$ cat config.mk
export PLATFORM = asap7
export DESIGN_NAME = pov_texture_mapper
export DESIGN_NICKNAME = d
export VERILOG_FILES = /design/src/rtl/pov_pkg.sv /design/src/rtl/pov_frame_sequencer.sv /design/src/rtl/pov_texture_mapper.sv
export SDC_FILE = /design/constraint.sdc
export NUM_CORES = 1
export LEC_CHECK = 0
export BUFFER_PORTS_ARGS = -buffer_cell BUFx2_ASAP7_75t_R
export CORE_MARGIN = 1.2
export CORE_UTILIZATION = 52
export CORNER = TC
export CTS_CLUSTER_SIZE = 10
export DETAILED_ROUTE_END_ITERATION = 16
export PLACE_DENSITY_LB_ADDON = 0.25
export SYNTH_ARGS = -nofsm -noshare
export SYNTH_HDL_FRONTEND = slang
export SYNTH_SLANG_ARGS = --single-unit
$ cat constraint.sdc
# times in ps, capacitances in fF
create_clock -name clk -period 480 [get_ports clk]
set_input_delay 120 -clock clk [delete_from_list [all_inputs] [get_ports clk]]
set_output_delay 120 -clock clk [all_outputs]
set_load 2 [all_outputs]
$ cat src/rtl/pov_pkg.sv
// Shared types and constants for the POV texture mapper.
package pov_pkg;

   localparam int unsigned COLOR_W = 24;

   typedef enum logic [1:0] {
      MODE_LOOP     = 2'b00,
      MODE_PINGPONG = 2'b01,
      MODE_ONESHOT  = 2'b10,
      MODE_HOLD     = 2'b11
   } pov_mode_e;

   // Per-stage tag carried alongside a pixel request through the ROM pipeline.
   typedef struct packed {
      logic valid;
      logic oor;
   } px_tag_t;

   function automatic int unsigned max1(input int unsigned v);
      return (v < 1) ? 1 : v;
   endfunction

endpackage

$ cat src/rtl/pov_frame_sequencer.sv
// Frame timer and animation frame sequencing (loop / ping-pong / one-shot / hold).
module pov_frame_sequencer
   import pov_pkg::*;
#(
   parameter int unsigned NUM_FRAMES       = 1,
   parameter int unsigned CYCLES_PER_FRAME = 10,
   parameter int unsigned FI_BITS          = 1
) (
   input  logic               clk,
   input  logic               reset,
   input  logic               play,
   input  pov_mode_e          mode,
   input  logic               frame_load,
   input  logic [FI_BITS-1:0] frame_sel,
   output logic [FI_BITS-1:0] frame_idx,
   output logic               frame_tick,
   output logic               done
);

   localparam int unsigned         TMR_BITS = max1($clog2(CYCLES_PER_FRAME));
   localparam logic [TMR_BITS-1:0] TERM     = TMR_BITS'(CYCLES_PER_FRAME - 1);
   localparam logic [FI_BITS-1:0]  LAST     = FI_BITS'(NUM_FRAMES - 1);
   localparam logic [FI_BITS-1:0]  ONE      = FI_BITS'(1);
   localparam logic                DIR_UP   = 1'b0;
   localparam logic                DIR_DN   = 1'b1;

   logic [TMR_BITS-1:0] timer_q, timer_d;
   logic [FI_BITS-1:0]  idx_q, idx_d;
   logic                tick_q, tick_d;
   logic                done_q, done_d;
   logic                dir_q, dir_d;
   pov_mode_e           mode_q, mode_d;
   logic [FI_BITS-1:0]  sel_clamp;

   assign sel_clamp = (32'(frame_sel) > NUM_FRAMES - 1) ? LAST : frame_sel;

   always_comb begin
      timer_d = timer_q;
      idx_d   = idx_q;
      tick_d  = 1'b0;
      done_d  = done_q;
      dir_d   = dir_q;
      mode_d  = mode;
      if (mode != mode_q) done_d = 1'b0;
      if (frame_load) begin
         // A load restarts the frame period, so it also swallows a coincident tick.
         idx_d   = sel_clamp;
         timer_d = '0;
         done_d  = 1'b0;
         dir_d   = DIR_UP;
      end else if (play) begin
         if (timer_q == TERM) begin
            timer_d = '0;
            tick_d  = 1'b1;
            unique case (mode)
               MODE_LOOP: idx_d = (idx_q == LAST) ? '0 : idx_q + ONE;
               MODE_PINGPONG: begin
                  if (NUM_FRAMES > 1) begin
                     if (dir_q == DIR_UP) begin
                        if (idx_q == LAST) begin
                           idx_d = idx_q - ONE;
                           dir_d = DIR_DN;
                        end else begin
                           idx_d = idx_q + ONE;
                        end
                     end else begin
                        if (idx_q == '0) begin
                           idx_d = ONE;
                           dir_d = DIR_UP;
                        end else begin
                           idx_d = idx_q - ONE;
                        end
                     end
                  end
               end
               MODE_ONESHOT: begin
                  if (idx_q != LAST) idx_d = idx_q + ONE;
                  if (idx_d == LAST) done_d = 1'b1;
               end
               default: ;
            endcase
         end else begin
            timer_d = timer_q + TMR_BITS'(1);
         end
      end
   end

   always_ff @(posedge clk) begin
      if (reset) begin
         timer_q <= '0;
         idx_q   <= '0;
         tick_q  <= 1'b0;
         done_q  <= 1'b0;
         dir_q   <= DIR_UP;
         mode_q  <= MODE_LOOP;
      end else begin
         timer_q <= timer_d;
         idx_q   <= idx_d;
         tick_q  <= tick_d;
         done_q  <= done_d;
         dir_q   <= dir_d;
         mode_q  <= mode_d;
      end
   end

   assign frame_idx  = idx_q;
   assign frame_tick = tick_q;
   assign done       = done_q;

endmodule

$ cat src/rtl/pov_texture_mapper.sv
// POV texture mapper: angle/LED to texture ROM address, pipelined colour return.
module pov_texture_mapper
   import pov_pkg::*;
#(
   parameter int unsigned LED_COUNT   = 52,
   parameter int unsigned TEX_WIDTH   = 64,
   parameter int unsigned NUM_FRAMES  = 1,
   parameter int unsigned THETA_BITS  = 6,
   parameter int unsigned CLK_FREQ    = 100_000_000,
   parameter int unsigned FPS         = 24,
   parameter int unsigned ROM_LATENCY = 1,
   localparam int unsigned FRAME_SIZE       = TEX_WIDTH * LED_COUNT,
   localparam int unsigned CYCLES_PER_FRAME = CLK_FREQ / FPS,
   localparam int unsigned PX_BITS          = $clog2(LED_COUNT),
   localparam int unsigned ADDR_BITS        = $clog2(FRAME_SIZE * NUM_FRAMES),
   localparam int unsigned FI_BITS          = max1($clog2(NUM_FRAMES))
) (
   input  logic                  clk,
   input  logic                  reset,
   input  logic [THETA_BITS-1:0] theta,
   input  logic [THETA_BITS-1:0] theta_offset,
   input  logic                  px_req,
   input  logic [PX_BITS-1:0]    px_idx,
   input  logic                  play,
   input  logic [1:0]            mode,
   input  logic                  frame_load,
   input  logic [FI_BITS-1:0]    frame_sel,
   output logic [ADDR_BITS-1:0]  rom_addr,
   input  logic [COLOR_W-1:0]    rom_data,
   output logic [COLOR_W-1:0]    px_color,
   output logic                  px_valid,
   output logic [FI_BITS-1:0]    frame_idx,
   output logic                  frame_tick,
   output logic                  done
);

   pov_frame_sequencer #(
      .NUM_FRAMES       (NUM_FRAMES),
      .CYCLES_PER_FRAME (CYCLES_PER_FRAME),
      .FI_BITS          (FI_BITS)
   ) u_seq (
      .clk        (clk),
      .reset      (reset),
      .play       (play),
      .mode       (pov_mode_e'(mode)),
      .frame_load (frame_load),
      .frame_sel  (frame_sel),
      .frame_idx  (frame_idx),
      .frame_tick (frame_tick),
      .done       (done)
   );

   logic [THETA_BITS-1:0] theta_sum;
   logic [31:0]           col;
   logic                  oor;

   logic [ADDR_BITS-1:0]  rom_addr_q, rom_addr_d;
   logic [COLOR_W-1:0]    px_color_q, px_color_d;
   logic                  px_valid_q, px_valid_d;
   px_tag_t               tag_q [ROM_LATENCY];
   px_tag_t               tag_d [ROM_LATENCY];

   // Rotation wraps naturally in THETA_BITS; then scale angle onto texture columns.
   assign theta_sum = theta + theta_offset;
   assign col       = (32'(theta_sum) * TEX_WIDTH) >> THETA_BITS;
   assign oor       = (32'(px_idx) >= LED_COUNT);

   always_comb begin
      rom_addr_d = rom_addr_q;
      if (px_req && !oor) begin
         rom_addr_d = ADDR_BITS'(32'(frame_idx) * FRAME_SIZE + 32'(px_idx) * TEX_WIDTH + col);
      end
   end

   // Tag shift register tracks each request until its ROM data is due.
   always_comb begin
      tag_d[0] = '{valid: px_req, oor: oor};
      for (int i = 1; i < ROM_LATENCY; i++) tag_d[i] = tag_q[i-1];
   end

   always_comb begin
      px_valid_d = tag_q[ROM_LATENCY-1].valid;
      px_color_d = px_color_q;
      if (tag_q[ROM_LATENCY-1].valid) begin
         px_color_d = tag_q[ROM_LATENCY-1].oor ? '0 : rom_data;
      end
   end

   always_ff @(posedge clk) begin
      if (reset) begin
         rom_addr_q <= '0;
         px_color_q <= '0;
         px_valid_q <= 1'b0;
         for (int i = 0; i < ROM_LATENCY; i++) tag_q[i] <= '0;
      end else begin
         rom_addr_q <= rom_addr_d;
         px_color_q <= px_color_d;
         px_valid_q <= px_valid_d;
         for (int i = 0; i < ROM_LATENCY; i++) tag_q[i] <= tag_d[i];
      end
   end

   assign rom_addr = rom_addr_q;
   assign px_color = px_color_q;
   assign px_valid = px_valid_q;

endmodule

==> impl_metrics.toml, run 1 <==
[yosys]
yosysTopAreaCell = "DFFHQNx1"
synth-seq-cells = 65
ys_seq_area_share_pct = 43.8
synthTopCellsByArea = "DFFHQNx1 (44%), AND2x2 (8.1%), AO22x1 (7.9%)"
synth-main-ff-cell = "DFFHQNx1"
syn-instance-count = 329
synth_nets = 381
synth.cell_area_sq_um = 43.3
yosysUniqueCellTypes = 29
avgSynthCellArea_sq_um = 0.132
yosysMostFrequentCell = "DFFHQNx1"
ys_warn_count = 1
async_reset_ff_share_pct = 0
synth.top_cell.area_share_pct = 43.8
synthTopCellsByCount = "DFFHQNx1 (65), INVx1 (58), AND2x2 (40)"

[sta]
relSlewSlack_pct = 31.8
fmax_mhz = 2940
period_needed_ps = 340
fin_worst_skew_ps = 5.87
fin_ws_ps = 140
whs_ps = 68.1
worst_slew_pin_slew_ps = 218
hold_violations = 0
maxSlewViolCount = 0
fin_setup_tns_ps = 0
rsz0062_at_grt = "no"
setup_viol = 0
period_share_pct = 70.8

[clock_network]
cts_tree = "built"
clock_sinks = 65
cts_setup_buffers = 0
cts_root_buffer = "BUFx2"
htreeDepth = 3
post_cts_resized = 0
cts.hold.buffers_added = 0
cts_buffers = 9
cts.clk_slew.worst_paths_ps = 32
insertion_delay_ps = 62
clockBufferDepth = 2

[drt]
wirelength_microns = 782
wl_per_cell_microns = 1.63
ant_nets = 0
drt-pass1-iter-count = 3
vias = 2988
route.detailed.drc = 0
vias_per_cell = 6.24
drtIter0Drc = 102

[min_path]
holdCritPathClass = "reg -> reg"

[critical_path]
required_ps = 531
crit_path_end_kind = "register"
startpoint_type = "register"
arrival_ps = 390
cp_max_fo = 12
path_class = "reg -> reg"

[status]
outcome = "finished, final reports clean"

[floorplanning]
fp.dieW_microns = 11.5
start_util_pct = 53.6
pin_count = 90
std_cell_rows = 33
die_h_microns = 11.5
dieArea_sq_um = 133
core_area_sq_um = 80.8

[final_layout]
nets = 461
layout-drive-gt1-share_pct = 44.3
area_growth_pct = 19.1
diodes = 0
final_util_pct = 63.8

[global_route]
grt_pass1_vias = 2960
grt_util_all_layers_pct = 7.30
overflow = 0
grt_max_degree = 39
grt_pass1_wl_microns = 1290

[place]
place_hpwl_microns = 585
io_buffer_count = 87
dp_slack_ps = 83.2
routabilityCongestion = 0.553

[job]
max_cap_violations = 0

[pwr]
ir_drop_v = 0.00166
p_leak_nw = 44.2
power_density_nw_per_um2 = 6080
-- flip-flops by register name, indices dropped and copies added, names as in the netlist --
name,cells
u_seq.frame_tick,1
tag_q,2
u_seq.done,1
u_seq.timer_q,22
u_seq.mode_q,2
rom_addr,12
px_valid,1
px_color,24
-- path summary, 6_finish.rpt --
path,start,to,cells after the start,slack (ps)
max,u_seq.timer_q[2]$_SDFFE_PP0P_,u_seq.timer_q[14]$_SDFFE_PP0P_,5,140
min,rom_addr[10]$_SDFFE_PP0P_,rom_addr[10]$_SDFFE_PP0P_,2,68
max reg2reg,u_seq.timer_q[2]$_SDFFE_PP0P_,u_seq.timer_q[14]$_SDFFE_PP0P_,5,140
min reg2reg,rom_addr[10]$_SDFFE_PP0P_,rom_addr[10]$_SDFFE_PP0P_,2,68
-- area by class of cell --
| class | instances | area, sq um |
|---|---|---|
| timing repair buffer | 87 | 6.34 |
| tap | 66 | 1.92 |
| fill | 428 | 29.3 |
| multi-input combinational | 187 | 20.4 |
| clock inverter | 1 | 0.0729 |
| inverter | 58 | 2.54 |
| sequential | 65 | 19.0 |
| clock buffer | 14 | 1.33 |
| tie | 1 | 0.0437 |
-- where the power goes --
part           internal (mW)  switching (mW)  leakage [nW]
clock network         0.0433          0.0545          1.54
logic                 0.0258          0.0209          28.2
registers              0.166         0.00261          14.4
total                  0.235          0.0780          44.2
-- cells in the final DEF (no fill, tap or decap), drive strengths merged, types with 4 or more instances in the layout --
master	instances
AND3	13
XOR2	9
XNOR2	7
BUF	101
AO21	11
OA21	4
DFFHQN	65
OR4	9
OAI21	8
INV	59
AO22	26
OR3	11
AND4	4
OA211	11
AND2	40
OR2	8
OR5	4
NAND2	7
-- routing by layer --
layer	vias to the layer above	track usage (%)	wire length (microns)
M1	1248	-	-
M2	1526	15.6	308
M3	155	13.6	343
M4	59	2.83	74
M5	0	3.96	55
M6	0	0	0
M7	-	0	0
-- worst max-delay path, stage by stage, from the launching register on --
cell and delay (ps):
DFFHQNx1 70, OR2x2 33, OR5x1 83, OR4x1 76, XOR2x2 46, AND2x2 19
-- per-stage QoR --
step | instance area (sq um) | cells | power [mW]
floorplan | 43.3 | 329 | 0.208
global placement | 50.2 | 464 | 0.222
detailed placement | 50.2 | 464 | 0.223
CTS | 51.6 | 479 | 0.315
global route | 51.6 | 479 | 0.323
finish | 51.6 | 479 | 0.313
-- cell families (layout without fill, tap and decap cells) --
family | after synthesis | after routing | share of synthesized area (%)
xor gates and xnor gates | 16 | 16 | 5.93
other | 1 | 1 | 0.101
adders and majority gates | 3 | 3 | 1.25
buffers and inverters | 76 | 160 | 9.09
AOI/OAI and AO/OA | 65 | 65 | 17.9
and+or+nand+nor | 103 | 103 | 22.0
DFF | 65 | 65 | 43.8
(Power assumes the default switching activity.)
==> inputs of run 2 (changes only) <==
- clock period: 480 -> 330 ps (I/O delays scaled with it)
==> run 2 against run 1 <==
Effect of this change: clock skew fell by 0.077 ps; register-to-register slack got worse by 110 ps; routed wire length up 6.3%; design area is 4.1% higher; clock power rose to 2.6 times the previous value; combinational power is 51% higher; first-iteration DRC count shrank 54%; sequential cell count did not move; cell count up 1.9%; sequential share of layout area shrank 1.4 points; die area is the same; critical endpoint is now u_seq.timer_q[20]$_SDFFE_PP0P_; highest routed layer unchanged.
==> impl_metrics.toml, run 2 (synthesized netlist as in run 1, its figures left out) <==
[drt]
drt-pass1-iter-count = 3
route.detailed.drc = 0
wirelength_microns = 831
ant_nets = 0
drtIter0Drc = 47
vias_per_cell = 6.29
vias = 3071
wl_per_cell_microns = 1.70

[critical_path]
arrival_ps = 360
critPathMostFrequentCell = "OR4x1"
path_class = "reg -> reg"
required_ps = 392
r2r-start = "u_seq.timer_q[2]$_SDFFE_PP0P_"
crit_path_end_kind = "register"
startpoint = "u_seq.timer_q[2]$_SDFFE_PP0P_"
max_stage_delay_ps = 71
slowest_stage = "OR5x1"
cp_max_fo = 8
startpoint_type = "register"
reg2reg_depth = 6
crit_chain = "OR2x2 -> OR5x1 -> OR4x1 -> BUFx3 -> OR4x1 -> AND3x1"

[final_layout]
final_common_cell = "BUFx2"
nets = 469
diodes = 0
largest_reg_flops = 24
layout-drive-gt1-share_pct = 45.5
nFillCells = 422
layout_common_cells = "BUFx2 (96), DFFHQNx1 (65), INVx1 (58)"
area_growth_pct = 24.0

[status]
outcome = "finished, final reports clean"

[global_route]
grt_max_degree = 31
grt_pass1_wl_microns = 1360
grt_util_all_layers_pct = 7.83
grt_pass1_vias = 2951
overflow = 0

[min_path]
hold_start = "reset"
hold_depth = 2
holdCritPathClass = "in -> reg"

[floorplanning]
pin_count = 90
dieArea_sq_um = 133
std_cell_rows = 33
fp.dieW_microns = 11.5
core_area_sq_um = 80.8
die_h_microns = 11.5
start_util_pct = 53.6

[clock_network]
cts_setup_buffers = 0
cts_buffers = 9
post_cts_resized = 0
cts.clk_slew.worst_paths_ps = 35
cts_root_buffer = "BUFx2"
cts.hold.buffers_added = 0
cts_tree = "built"
htreeDepth = 3
clockBufferDepth = 2
insertion_delay_ps = 65
clock_sinks = 65

[sta]
fin_worst_skew_ps = 5.79
setup_viol = 0
rsz0062_at_grt = "no"
relSlewSlack_pct = 71.3
period_share_pct = 90.1
maxSlewViolCount = 0
worst_slew_pin_slew_ps = 92.0
hold_violations = 0
period_needed_ps = 297
fin_ws_ps = 32.5
fin_setup_tns_ps = 0
fmax_mhz = 3360

[place]
place_hpwl_microns = 620
routabilityCongestion = 0.573
dp_slack_ps = 12.8
io_buffer_count = 87

[pwr]
p_leak_nw = 48.0
power.total_mw = 0.568
ir_drop_v = 0.00418
power_density_nw_per_um2 = 10600

[job]
max_cap_violations = 0
==> run 2: critical path, delay by kind of cell (launching register included) <==
kind                   cells  cell delay [ps]
and+or+nand+nor            5              205
buffers and inverters      1               29
DFF                        1               59
==> run 2: routing by layer <==
| layer | GRT usage (%) | wire, microns |
|---|---|---|
| M3 | 14.5 | 367 |
| M5 | 3.44 | 54 |
| M2 | 17.1 | 327 |
| M7 | 0 | 0 |
| M6 | 0 | 0 |
| M4 | 3.57 | 82 |
==> run 2: stage by stage <==
step	instances	area, sq um	hold slack, ps	util, %
after detailed placement	472	50.9	68.2	63.0
after global placement	472	50.9	68.5	63.0
after global routing	488	53.7	29.3	66.4
after CTS	488	53.7	33.8	66.4
after floorplan	329	43.3	66.6	-
final	488	53.7	35.0	66.4
==> run 2: path summary, 6_finish.rpt <==
path | to | slack (ps)
worst max-delay path | u_seq.timer_q[20]$_SDFFE_PP0P_ | 33
worst min-delay path | px_valid$_SDFF_PP0_ | 35
worst max register to register | u_seq.timer_q[20]$_SDFFE_PP0P_ | 33
worst min register to register | rom_addr[10]$_SDFFE_PP0P_ | 69
==> run 2: final cells by class <==
type                            count  area [sq um]  share of cell area [%]
Timing Repair Buffer               95          7.10                    13.2
Inverter                           58          2.54                    4.73
Sequential cell                    65          19.0                    35.3
Clock buffer                       14          2.61                    4.86
Multi-Input combinational cell    187          20.4                    37.9
Tap cell                           66          1.92                    3.59
Tie cell                            1        0.0437                  0.0815
Clock inverter                      2         0.146                   0.272
==> run 2: power breakdown <==
group / internal, mW / switching, mW
logic: 0.0385 / 0.0318
clock network: 0.162 / 0.0911
registers: 0.242 / 0.00286
total: 0.442 / 0.126
